`config.mk`:
```
export PLATFORM = asap7
export DESIGN_NAME = axi4_xfer_sched
export DESIGN_NICKNAME = d
export VERILOG_FILES = /design/src/rtl/axi4_sched_pkg.sv /design/src/rtl/axi4_sched_rr2.sv /design/src/rtl/axi4_xfer_sched.sv
export SDC_FILE = /design/constraint.sdc
export NUM_CORES = 1
export LEC_CHECK = 0
export BUFFER_PORTS_ARGS = -buffer_cell BUFx4_ASAP7_75t_R
export CAP_MARGIN = 25
export CORE_MARGIN = 1.5
export CORE_UTILIZATION = 35
export CORNER = TC
export CTS_BUF_LIST = BUFx4_ASAP7_75t_R BUFx8_ASAP7_75t_R
export DETAILED_ROUTE_END_ITERATION = 10
export PLACE_DENSITY = 0.66
export SKIP_LAST_GASP = 1
export SLEW_MARGIN = 20
export SYNTH_ARGS = -nofsm -noshare
export SYNTH_HDL_FRONTEND = slang
export SYNTH_SLANG_ARGS = --single-unit
```
`constraint.sdc`:
```
# times in ps, capacitances in fF
create_clock -name clk_i -period 671 [get_ports clk_i]
set_input_delay 67.1 -clock clk_i [delete_from_list [all_inputs] [get_ports clk_i]]
set_output_delay 67.1 -clock clk_i [all_outputs]
set_load 2 [all_outputs]
```
`src/rtl/axi4_sched_pkg.sv`:
```
// Shared types and constants for the AXI4 transfer scheduler.
package axi4_sched_pkg;

  typedef enum logic [2:0] {
    S_IDLE    = 3'd0,
    S_WR_REQ  = 3'd1,
    S_WR_WAIT = 3'd2,
    S_RD_REQ  = 3'd3,
    S_RD_WAIT = 3'd4,
    S_ERROR   = 3'd5
  } sched_state_e;

  typedef enum logic [1:0] {
    ERR_NONE    = 2'd0,
    ERR_RESP    = 2'd1,
    ERR_TIMEOUT = 2'd2,
    ERR_UNEXP   = 2'd3
  } sched_err_e;

  function automatic int unsigned burst_bytes(input int unsigned beats,
                                              input int unsigned xsize);
    return beats * xsize;
  endfunction

endpackage

```
`src/rtl/axi4_sched_rr2.sv`:
```
// Two-way round-robin arbiter; the last-grant register only moves on accept.
module axi4_sched_rr2 (
  input  logic       clk_i,
  input  logic       rst_i,
  input  logic [1:0] req_i,
  input  logic       accept_i,
  output logic [1:0] gnt_o
);

  // 1 = read was granted last, so write wins a tie
  logic last_rd_q, last_rd_d;

  always_comb begin
    unique case (req_i)
      2'b01:   gnt_o = 2'b01;
      2'b10:   gnt_o = 2'b10;
      2'b11:   gnt_o = last_rd_q ? 2'b01 : 2'b10;
      default: gnt_o = 2'b00;
    endcase
    last_rd_d = last_rd_q;
    if (accept_i && (gnt_o != 2'b00)) last_rd_d = gnt_o[1];
  end

  always_ff @(posedge clk_i or posedge rst_i) begin
    if (rst_i) last_rd_q <= 1'b1;
    else       last_rd_q <= last_rd_d;
  end

endmodule

```
`src/rtl/axi4_xfer_sched.sv`:
```
// Schedules fixed-size AXI4 write/read bursts over circular buffer regions,
// with response watchdog and sticky error reporting.
module axi4_xfer_sched
  import axi4_sched_pkg::*;
#(
  parameter int unsigned AXI_ADDR_WIDTH   = 32,
  parameter int unsigned AXI_XSIZE        = 8,
  parameter int unsigned DATA_COUNT_WIDTH = 10,
  parameter int unsigned BURST_BEATS      = 4,
  parameter int unsigned TIMEOUT_CYCLES   = 1024
) (
  input  logic                        clk_i,
  input  logic                        rst_i,
  input  logic                        enable_i,
  input  logic                        clear_i,
  input  logic [AXI_ADDR_WIDTH-1:0]   wr_base_i,
  input  logic [AXI_ADDR_WIDTH-1:0]   rd_base_i,
  input  logic [15:0]                 buf_bursts_i,
  input  logic [DATA_COUNT_WIDTH-1:0] wr_data_count_i,
  input  logic [DATA_COUNT_WIDTH-1:0] rd_space_i,
  output logic [1:0]                  mgr_req_o,
  input  logic [1:0]                  mgr_rsp_i,
  input  logic [1:0]                  mgr_wr_err_i,
  input  logic [1:0]                  mgr_rd_err_i,
  output logic [AXI_ADDR_WIDTH-1:0]   mgr_wr_addr_o,
  output logic [AXI_ADDR_WIDTH-1:0]   mgr_rd_addr_o,
  output logic                        busy_o,
  output logic                        err_o,
  output logic [1:0]                  err_code_o,
  output logic [31:0]                 wr_cnt_o,
  output logic [31:0]                 rd_cnt_o
);

  localparam int unsigned BB = burst_bytes(BURST_BEATS, AXI_XSIZE);
  localparam logic [AXI_ADDR_WIDTH-1:0]   BB_A    = AXI_ADDR_WIDTH'(BB);
  localparam logic [DATA_COUNT_WIDTH-1:0] BEATS_C = DATA_COUNT_WIDTH'(BURST_BEATS);
  localparam int unsigned WD_W = (TIMEOUT_CYCLES > 1) ? $clog2(TIMEOUT_CYCLES) : 1;
  localparam logic [WD_W-1:0] WD_LAST = WD_W'(TIMEOUT_CYCLES - 1);

  sched_state_e              state_q, state_d;
  sched_err_e                code_q, code_d;
  logic [1:0]                req_q, req_d;
  logic                      busy_q, busy_d;
  logic                      err_q, err_d;
  logic                      ign_q, ign_d;
  logic [WD_W-1:0]           wd_q, wd_d;
  logic [AXI_ADDR_WIDTH-1:0] wr_off_q, wr_off_d, rd_off_q, rd_off_d;
  logic [AXI_ADDR_WIDTH-1:0] wr_addr_q, wr_addr_d, rd_addr_q, rd_addr_d;
  logic [31:0]               wr_cnt_q, wr_cnt_d, rd_cnt_q, rd_cnt_d;

  logic [15:0]               bufs_eff;
  logic [AXI_ADDR_WIDTH-1:0] region_len, wr_off_nxt, rd_off_nxt;
  logic [1:0]                elig, gnt, rsp_v;
  logic                      accept;

  assign elig[0] = enable_i && (wr_data_count_i >= BEATS_C);
  assign elig[1] = enable_i && (rd_space_i >= BEATS_C);
  // A response left over from a transfer abandoned by reset is dropped once.
  assign rsp_v   = ign_q ? 2'b00 : mgr_rsp_i;

  axi4_sched_rr2 u_rr (
    .clk_i    (clk_i),
    .rst_i    (rst_i),
    .req_i    (elig),
    .accept_i (accept),
    .gnt_o    (gnt)
  );

  always_comb begin
    bufs_eff   = (buf_bursts_i == 16'd0) ? 16'd1 : buf_bursts_i;
    region_len = AXI_ADDR_WIDTH'(bufs_eff) * BB_A;
    wr_off_nxt = wr_off_q + BB_A;
    if (wr_off_nxt >= region_len) wr_off_nxt = '0;
    rd_off_nxt = rd_off_q + BB_A;
    if (rd_off_nxt >= region_len) rd_off_nxt = '0;
  end

  always_comb begin
    state_d   = state_q;
    code_d    = code_q;
    wd_d      = '0;
    wr_off_d  = wr_off_q;
    rd_off_d  = rd_off_q;
    wr_addr_d = wr_addr_q;
    rd_addr_d = rd_addr_q;
    wr_cnt_d  = wr_cnt_q;
    rd_cnt_d  = rd_cnt_q;
    accept    = 1'b0;
    ign_d     = 1'b0;
    unique case (state_q)
      S_IDLE: begin
        if (rsp_v != 2'b00) begin
          state_d = S_ERROR;
          code_d  = ERR_UNEXP;
        end else if (gnt[0]) begin
          accept    = 1'b1;
          state_d   = S_WR_REQ;
          wr_addr_d = wr_base_i + wr_off_q;
        end else if (gnt[1]) begin
          accept    = 1'b1;
          state_d   = S_RD_REQ;
          rd_addr_d = rd_base_i + rd_off_q;
        end
      end
      S_WR_REQ, S_RD_REQ: begin
        if (rsp_v != 2'b00) begin
          state_d = S_ERROR;
          code_d  = ERR_UNEXP;
        end else begin
          state_d = (state_q == S_WR_REQ) ? S_WR_WAIT : S_RD_WAIT;
        end
      end
      S_WR_WAIT: begin
        if (rsp_v == 2'b01) begin
          if (mgr_wr_err_i != 2'b00) begin
            state_d = S_ERROR;
            code_d  = ERR_RESP;
          end else begin
            wr_off_d = wr_off_nxt;
            wr_cnt_d = wr_cnt_q + 32'd1;
            state_d  = S_IDLE;
          end
        end else if (rsp_v != 2'b00) begin
          state_d = S_ERROR;
          code_d  = ERR_UNEXP;
        end else if (wd_q == WD_LAST) begin
          state_d = S_ERROR;
          code_d  = ERR_TIMEOUT;
        end else begin
          wd_d = wd_q + 1'b1;
        end
      end
      S_RD_WAIT: begin
        if (rsp_v == 2'b10) begin
          if (mgr_rd_err_i != 2'b00) begin
            state_d = S_ERROR;
            code_d  = ERR_RESP;
          end else begin
            rd_off_d = rd_off_nxt;
            rd_cnt_d = rd_cnt_q + 32'd1;
            state_d  = S_IDLE;
          end
        end else if (rsp_v != 2'b00) begin
          state_d = S_ERROR;
          code_d  = ERR_UNEXP;
        end else if (wd_q == WD_LAST) begin
          state_d = S_ERROR;
          code_d  = ERR_TIMEOUT;
        end else begin
          wd_d = wd_q + 1'b1;
        end
      end
      S_ERROR: begin
        if (clear_i) begin
          state_d = S_IDLE;
          code_d  = ERR_NONE;
        end
      end
      default: begin
        state_d = S_IDLE;
        code_d  = ERR_NONE;
      end
    endcase
    // Outputs are registered views of the next state.
    req_d  = {state_d == S_RD_REQ, state_d == S_WR_REQ};
    busy_d = (state_d == S_WR_REQ) || (state_d == S_WR_WAIT) ||
             (state_d == S_RD_REQ) || (state_d == S_RD_WAIT);
    err_d  = (state_d == S_ERROR);
  end

  always_ff @(posedge clk_i or posedge rst_i) begin
    if (rst_i) begin
      state_q   <= S_IDLE;
      code_q    <= ERR_NONE;
      req_q     <= '0;
      busy_q    <= 1'b0;
      err_q     <= 1'b0;
      ign_q     <= 1'b1;
      wd_q      <= '0;
      wr_off_q  <= '0;
      rd_off_q  <= '0;
      wr_addr_q <= '0;
      rd_addr_q <= '0;
      wr_cnt_q  <= '0;
      rd_cnt_q  <= '0;
    end else begin
      state_q   <= state_d;
      code_q    <= code_d;
      req_q     <= req_d;
      busy_q    <= busy_d;
      err_q     <= err_d;
      ign_q     <= ign_d;
      wd_q      <= wd_d;
      wr_off_q  <= wr_off_d;
      rd_off_q  <= rd_off_d;
      wr_addr_q <= wr_addr_d;
      rd_addr_q <= rd_addr_d;
      wr_cnt_q  <= wr_cnt_d;
      rd_cnt_q  <= rd_cnt_d;
    end
  end

  assign mgr_req_o     = req_q;
  assign mgr_wr_addr_o = wr_addr_q;
  assign mgr_rd_addr_o = rd_addr_q;
  assign busy_o        = busy_q;
  assign err_o         = err_q;
  assign err_code_o    = code_q;
  assign wr_cnt_o      = wr_cnt_q;
  assign rd_cnt_o      = rd_cnt_q;

endmodule

```
==> run metrics, run 1 <==
Final min period 574 ps; WL final 4180 µm; first-pass GRT wire length 6520 µm; Std-Cell Rows 83; CTS tree done; drt wl/cell between 2 and 2.5 µm; Core Area 508 µm²; Slew Limit Headroom a little over half; PostCTS Resize Cnt 0; multi-input logic area roughly 100 µm²; Required @ worst endpoint 725 ps; clock-pin slew on the worst setup and hold paths 21 ps; CTS Buffer Depth 2; Final period util between 80% and 90%; Synth area leaders DFFASRHQNx1, XNOR2x2, AO21x1; Die H around 26 µm; maximum vdd drop around 0.0027 V; Vias/cell roughly 7; register area around 70 µm²; Detailed Routing Iterations Pass 1 4; Avg Synthesized Cell Area 0.134 µm²; post-synth top area share 38.0%; #FFs+latches synth ~180; Worst Max-Slew Pin Slew 153 ps; post-detail-place hpwl 3290 µm; Final setup viols 0; critical path's largest stage delay 89 ps; DP Area 214 µm²; vias post-DR around 13000; die area between 600 and 700 µm²; crit path kind reg -> reg; asr flop ratio synth 100%; RSZ-0062 raised after global routing no; final non-filler cell area 220 µm²; number of nets still failing antenna checks after routing 0; Area Overhead vs Synth 21.9%; FILL cells 2509; top cells by count, synth INVx1, DFFASRHQNx1, AO21x1; Cell Area, Synth 180 µm²; initial drt markers 257; pins over their slew limit 0; total power ~1.1 mW; GP Congestion 0.565; total grt overflow 0; Nets 1849; Die X 25.7 µm; Worst Path Max Fanout 23; maximum number of pins on one net before global-route repair 110; Antenna Cells 0; Leak Pwr 180 nW; ys flop type DFFASRHQNx1; Max Clock Freq roughly 1700 MHz; Clock Sinks 181; Fin. Hold Viols 0; max_cap viols 0; crit path DAT 627 ps; Clock Skew about 6.5 ps; number of global-route vias before repair 12500; Inserted Clock Buffers 17; DRC viols 0; clk root buf BUFx8; Tot GR Track Use 7.61%; layout cell share with drive strength beyond 1 38.0%; Initial Utilization 35.5%; sequential area share after synthesis 38.0%; PwrDens about 5100 mW/mm²; YS warnings 1; Synth cell types 38; CP endpoint kind flop; Setup TNS Final 0 ps; worst min path class in -> reg; Synth area leader DFFASRHQNx1; slowest CP cell AND4x1; CP startpoint kind flop; H-tree depth 4; io pins 244; buffer count from post-CTS setup fixing 0; PortBufs 239; most frequent cell after synthesis INVx1; Mapped Cells 1346; worst skew pair latency 74 ps; setup slack, reg-to-reg 97 ps; crit path cell chain OR5x1, OR5x1, OR4x1, XNOR2x2, AND2x2, AO221x1, AND4x1, AND2x2, AO21x1, OA21x2; status completed
power breakdown:
group,switching [mW],total [mW],internal [mW]
Combinational,0.239,0.518,0.278
Clock,0.125,0.226,0.101
Sequential,0.0361,0.387,0.351
state kept, by name (all words and copies together) (netlist names), 2 cells and up:
| signal | flops |
|---|---|
| rd_off_q | 16 |
| wr_off_q | 16 |
| err_code_o | 2 |
| mgr_rd_addr_o | 32 |
| rd_cnt_o | 32 |
| mgr_wr_addr_o | 32 |
| wd_q | 10 |
| state_q | 3 |
| mgr_req_o | 2 |
| wr_cnt_o | 32 |
per-layer routing:
metal	routed length [µm]	track usage, %	vias up
M2	1580	16.4	7392
M3	2050	15.4	658
M5	218	2.93	2
M4	331	2.59	186
M6	0	0	2
M1	-	-	5119
M7	0	0	-
cell families after synthesis:
family / Yosys count / synth area share [%]
compound gates: 314 / 18.4
xor+xnor: 156 / 13.9
fa+ha+maj: 17 / 1.24
buf+inv: 259 / 7.36
flops: 181 / 38.0
other cells: 2 / 0.0485
simple gates: 417 / 21.1
cells in the final DEF (no fill, tap or decap), types with 3 or more instances in the layout:
master,instances
INVx5,3
AOI221x1,3
BUFx8,18
AND4x1,24
AND2x2,61
NOR2x1,37
AND3x1,70
OR5x1,15
OA22x2,5
OR3x1,56
OA31x2,3
AO32x1,13
INVx1,203
MAJx2,17
AO21x1,137
INVx4,3
AOI22x1,3
XNOR2x2,117
INVx2,3
DFFASRHQNx1,181
OA21x2,60
BUFx3,6
OR2x2,58
NAND2x1,57
OAI21x1,22
OA211x2,23
AO22x1,6
BUFx4,239
TIEHIx1,181
AOI21x1,24
AOI211x1,3
AND5x1,3
OR4x1,34
INVx3,3
XOR2x2,39
AO221x1,9
what timing repair did:
item                                   CTS  global route
setup endpoints to repair                0             0
hold buffers                             0             1
endpoints found under the hold margin    0             2
layout make-up:
cell class                      count  share of cell area [%]
Multi-Input combinational cell    904                    44.8
Clock inverter                     14                   0.842
Tap cell                          166                    2.20
Tie cell                          182                    3.62
Timing Repair Buffer              249                    11.8
Clock buffer                       18                    1.43
Sequential cell                   181                    31.2
Inverter                          204                    4.09
through the flow:
step	hold slack, ps	std cells	setup slack, ps	utilization [%]
after global placement	59.1	1883	80.3	42.1
final	23.5	1918	97.2	43.3
after CTS	22.1	1915	100	43.1
after global routing	15.6	1918	85.9	43.3
after floorplan	54.3	1526	181	-
after detailed placement	59.6	1883	78.8	42.1
worst max-delay path: cells and delay by family (launching register included):
| kind | cells | cell delay, ps |
|---|---|---|
| AOI/OAI and AO/OA | 3 | 60 |
| xor gates and xnor gates | 1 | 37 |
| DFF | 1 | 88 |
| and+or+nand+nor | 6 | 363 |
worst paths after layout:
kind | startpoint | to | depth (start not counted)
max | wr_off_q[6]$_DFFE_PP0P_ | wr_off_q[20]$_DFFE_PP0P_ | 10
max reg2reg | wr_off_q[6]$_DFFE_PP0P_ | wr_off_q[20]$_DFFE_PP0P_ | 10
min reg2reg | u_rr.last_rd_q$_DFFE_PP1P_ | u_rr.last_rd_q$_DFFE_PP1P_ | 1
max in group asynchronous | rst_i | rd_off_q[7]$_DFFE_PP0P_ | 5
min in group asynchronous | rst_i | wr_cnt_o[26]$_DFFE_PP0P_ | 3
min | wr_base_i[0] | mgr_wr_addr_o[0]$_DFFE_PP0P_ | 2
No activity file was read; power rests on OpenSTA's default activity.
==> inputs of run 2 (changes only) <==
- BUFFER_PORTS_ARGS: -buffer_cell BUFx4_ASAP7_75t_R -> -buffer_cell BUFx2_ASAP7_75t_R
==> run metrics, run 2 (synthesis gave the netlist of run 1 again) <==
CP startpoint kind flop; Cell Int Power between 0.6 and 0.7 mW; max_cap viols 0; Psw 0.406 mW; Die H ~26 µm; Clock Sinks 181; Tot GR Track Use 7.58%; Core Area between 500 and 600 µm²; vias post-DR 13400; crit path launch wr_off_q[6]$_DFFE_PP0P_; total power 1.09 mW; CP endpoint kind flop; total grt overflow 0; CTS tree done; Std-Cell Rows 83; number of global-route vias before repair 12300; Leak Pwr 163 nW; Inserted Clock Buffers 17; Vias/cell approximately 7; buffer count from post-CTS setup fixing 0; Area Overhead vs Synth 17.4%; clock-pin slew on the worst setup and hold paths 21 ps; crit path kind reg -> reg; Setup TNS Final 0 ps; maximum number of pins on one net before global-route repair 73; maximum vdd drop between 0.002 and 0.0025 V; worst skew pair latency 71 ps; Worst Path Max Fanout 23; status completed; H-tree depth 4; Required @ worst endpoint 727 ps; wl on M2 approximately 1600 µm; CTS Hold Bufs 0; Detailed Routing Iterations Pass 1 4; CTS Buffer Depth 2; register share of total power 35.8%; Finished Layout Cells 1914; M4 routed WL between 300 and 400 µm; post-detail-place hpwl 3280 µm; Placed Cells 1882; Routed M3 length 2000 µm; Max Clock Freq 1730 MHz; io pins 244; DRC viols 0; pins over their slew limit 0; GP Congestion approximately 0.58; PwrDens 5130 mW/mm²; power share of the clock group 21.3%; first-pass GRT wire length 6490 µm; crit path DAT 635 ps; switching part of the total power a little under two fifths; Final Core Density a little over two fifths; initial drt markers 294; clk root buf BUFx8; Clock Skew between 5 and 6 ps; Final setup viols 0; Slew Limit Headroom about a third; number of nets still failing antenna checks after routing 0; Final min period 578 ps; worst min path class in -> async; Antenna Cells 0; PostCTS Resize Cnt 0; drt wl/cell 2.17 µm; Die X 25.7 µm; Fin. Hold Viols 0; layout cell share with drive strength beyond 1 around 38%; launch point of the worst reg-to-reg path wr_off_q[6]$_DFFE_PP0P_; Final period util 86.2%; Worst Max-Slew Pin Slew roughly 210 ps; Initial Utilization 35.5%; RSZ-0062 raised after global routing no; commonest non-fill, non-tap cell in the layout BUFx2; WL final 4160 µm; Nets 1845; Combinational Power Share 42.9%; die area between 600 and 700 µm²; PortBufs approximately 240; most frequent cells in the layout BUFx2, INVx1, DFFASRHQNx1, TIEHIx1, AO21x1
==> run 2: changes by cell type in the layout (fill, tap and decap cells not counted), sizes merged <==
cell,previous run,this run
BUF,267,262
INV,215,216
==> run 2: power groups by stage <==
stage	Combinational, mW	Sequential, mW	Clock (mW)
2_1_floorplan	0.362	0.388	0
3_3_place_gp	0.467	0.396	0
3_5_place_dp	0.470	0.397	0
4_1_cts	0.472	0.389	0.237
5_1_grt	0.492	0.393	0.247
6_report	0.466	0.389	0.232
==> run 2: path summary, 6_finish.rpt <==
kind	endpoint	slack, ps	cells after the start
worst max-delay path	wr_off_q[11]$_DFFE_PP0P_	93	10
worst min-delay path	wr_cnt_o[23]$_DFFE_PP0P_	15	2
worst max register to register	wr_off_q[11]$_DFFE_PP0P_	93	10
worst min register to register	u_rr.last_rd_q$_DFFE_PP1P_	57	1
max in group asynchronous	rd_off_q[13]$_DFFE_PP0P_	495	3
min in group clk_i	mgr_rd_addr_o[0]$_DFFE_PP0P_	19	2
==> run 2: per-layer routing <==
layer  global-route usage, %  vias to the layer above
M1                         -                     5111
M2                      16.4                     7317
M3                      14.9                      727
M4                      2.80                      183
M5                      3.14                        6
M6                         0                        6
M7                         0                        -
==> run 2: critical path, stage by stage, from the launching register on <==
cell and delay, ps:
DFFASRHQNx1 88, OR5x1 84, OR5x1 71, OR4x1 56
XNOR2x2 37, AND2x2 22, AO221x1 20, AND4x1 89
OA21x2 42, AO21x1 19, OA21x2 22
==> run 2: area by class of cell <==
class	count	area, µm²
fillers	2535	296
multi-input cells	904	98.4
flip-flops and latches	181	68.6
repair buffers	245	18.0
inverters	204	8.98
tie cells	182	7.96
well taps	166	4.84
clock buffers	17	2.97
clock inverters	15	2.07
==> run 2: per-stage QoR <==
stage / hold slack [ps] / area [µm²] / setup slack [ps]
floorplan: 54.3 / 188 / 181
finish: 15.0 / 212 / 92.6
CTS: 13.1 / 212 / 96.2
global route: 10.3 / 212 / 74.7
detailed placement: 58.1 / 207 / 103
global placement: 56.8 / 207 / 110
==> inputs of run 3 (changes only) <==
- REMOVE_ABC_BUFFERS: default -> 1
==> run metrics, run 3 (synthesis gave the netlist of run 1 again) <==
Final min period 579 ps; CTS Hold Bufs 0; WL final 4170 µm; register share of total power 35.8%; Cell Int Power 0.681 mW; pins over their slew limit 0; Routed M3 length 2010 µm; layout cell share with drive strength beyond 1 between 30% and 40%; Fin. Hold Viols 0; crit path kind reg -> reg; wl on M2 1580 µm; setup slack, reg-to-reg 92 ps; die area about 660 µm²; switching part of the total power between 30% and 40%; CTS Buffer Depth 2; worst skew pair latency slightly above 70 ps; Leak Pwr 164 nW; H-tree depth 4; PwrDens 5090 mW/mm²; final non-filler cell area approximately 210 µm²; Worst Max-Slew Pin Slew 172 ps; max_cap viols 0; commonest non-fill, non-tap cell in the layout BUFx2; most frequent cells in the layout BUFx2, INVx1, DFFASRHQNx1, TIEHIx1, AO21x1; multi-input logic area 98.4 µm²; Area Overhead vs Synth 17.8%; first-pass GRT wire length approximately 6500 µm; Tot GR Track Use 7.55%; Inserted Clock Buffers 17; Antenna Cells 0; worst min path class in -> async; worst setup margin about 90 ps; FILL cells 2587; Max Clock Freq between 1500 and 2000 MHz; number of global-route vias before repair around 12000; Nets between 1500 and 2000; CP startpoint kind flop; Worst Path Max Fanout 23; number of nets still failing antenna checks after routing 0; Core Area 508 µm²; post-detail-place hpwl 3240 µm; clock-pin slew on the worst setup and hold paths 19 ps; maximum vdd drop 0.00227 V; PortBufs 239; Final setup viols 0; buffer count from post-CTS setup fixing 0; io pins 244; status completed; Clock Skew 6.51 ps; RSZ-0062 raised after global routing no; CP endpoint kind flop; Required @ worst endpoint between 700 and 800 ps; drt wl/cell 2.17 µm; clk root buf BUFx8; dpl ws 70.9 ps; Combinational Power Share 43.5%; Psw 0.400 mW; Initial Utilization a little over a third; crit path DAT 631 ps; M4 routed WL 399 µm; register area 68.6 µm²; CTS tree done; initial drt markers 221; Detailed Routing Iterations Pass 1 4; DRC viols 0; maximum number of pins on one net before global-route repair 79; power share of the clock group 20.7%; Die H 25.7 µm; Slew Limit Headroom 46.3%; total grt overflow 0; DP Area roughly 210 µm²; Std-Cell Rows 83; Clock Sinks 181; Die X between 20 and 30 µm; vias post-DR 13400; Final period util a little under nine tenths; Vias/cell 6.98; GP Congestion 0.564; PostCTS Resize Cnt 0; total power 1.08 mW
[run 3: power by group through the flow]
stage               clock network (mW)  registers, mW  logic, mW
floorplan                            0          0.393      0.341
global placement                     0          0.394      0.471
detailed placement                   0          0.395      0.473
CTS                              0.230          0.388      0.475
global route                     0.240          0.391      0.496
finish                           0.223          0.387      0.471
[run 3: path summary, 6_finish.rpt]
path,start,endpoint,cells past startpoint
worst max-delay path,wr_off_q[7]$_DFFE_PP0P_,wr_off_q[20]$_DFFE_PP0P_,10
worst min-delay path,rst_i,wr_cnt_o[1]$_DFFE_PP0P_,3
worst max register to register,wr_off_q[7]$_DFFE_PP0P_,wr_off_q[20]$_DFFE_PP0P_,10
worst min register to register,u_rr.last_rd_q$_DFFE_PP1P_,u_rr.last_rd_q$_DFFE_PP1P_,1
max in group asynchronous,rst_i,wr_cnt_o[27]$_DFFE_PP0P_,6
min in group clk_i,wr_base_i[0],mgr_wr_addr_o[0]$_DFFE_PP0P_,2
[run 3: cell type report]
cell class,instances,area share [%]
clock buffers,17,1.40
clock inverters,15,0.802
inverters,204,4.22
multi-input cells,904,46.3
flip-flops and latches,181,32.3
well taps,166,2.28
tie cells,182,3.74
repair buffers,250,8.97
[run 3: critical path: stages, from the launching register on]
cell and delay (ps):
DFFASRHQNx1 87, OR5x1 85, OR5x1 73, OR4x1 57
XNOR2x2 37, AND2x2 22, AO221x1 20, AND4x1 92
AND2x2 42, AO21x1 19, OA21x2 22
[run 3: per-layer routing]
| metal | global-route usage [%] | vias to the layer above | part of all wire (%) |
|---|---|---|---|
| M1 | - | 5121 | - |
| M2 | 16.0 | 7425 | 38 |
| M4 | 3.75 | 164 | 9.6 |
| M6 | 0 | 2 | 0 |
| M3 | 14.9 | 672 | 48 |
| M7 | 0 | - | 0 |
| M5 | 2.41 | 2 | 4.3 |
[run 3: stage by stage]
step	utilization (%)	std cells	TNS, ps	hold slack [ps]
after floorplan	-	1471	-171	54.3
after global placement	40.7	1884	0	56.2
after detailed placement	40.7	1884	0	57.1
after CTS	41.7	1916	0	12.1
after global routing	41.8	1919	0	7.81
final	41.8	1919	0	16.4
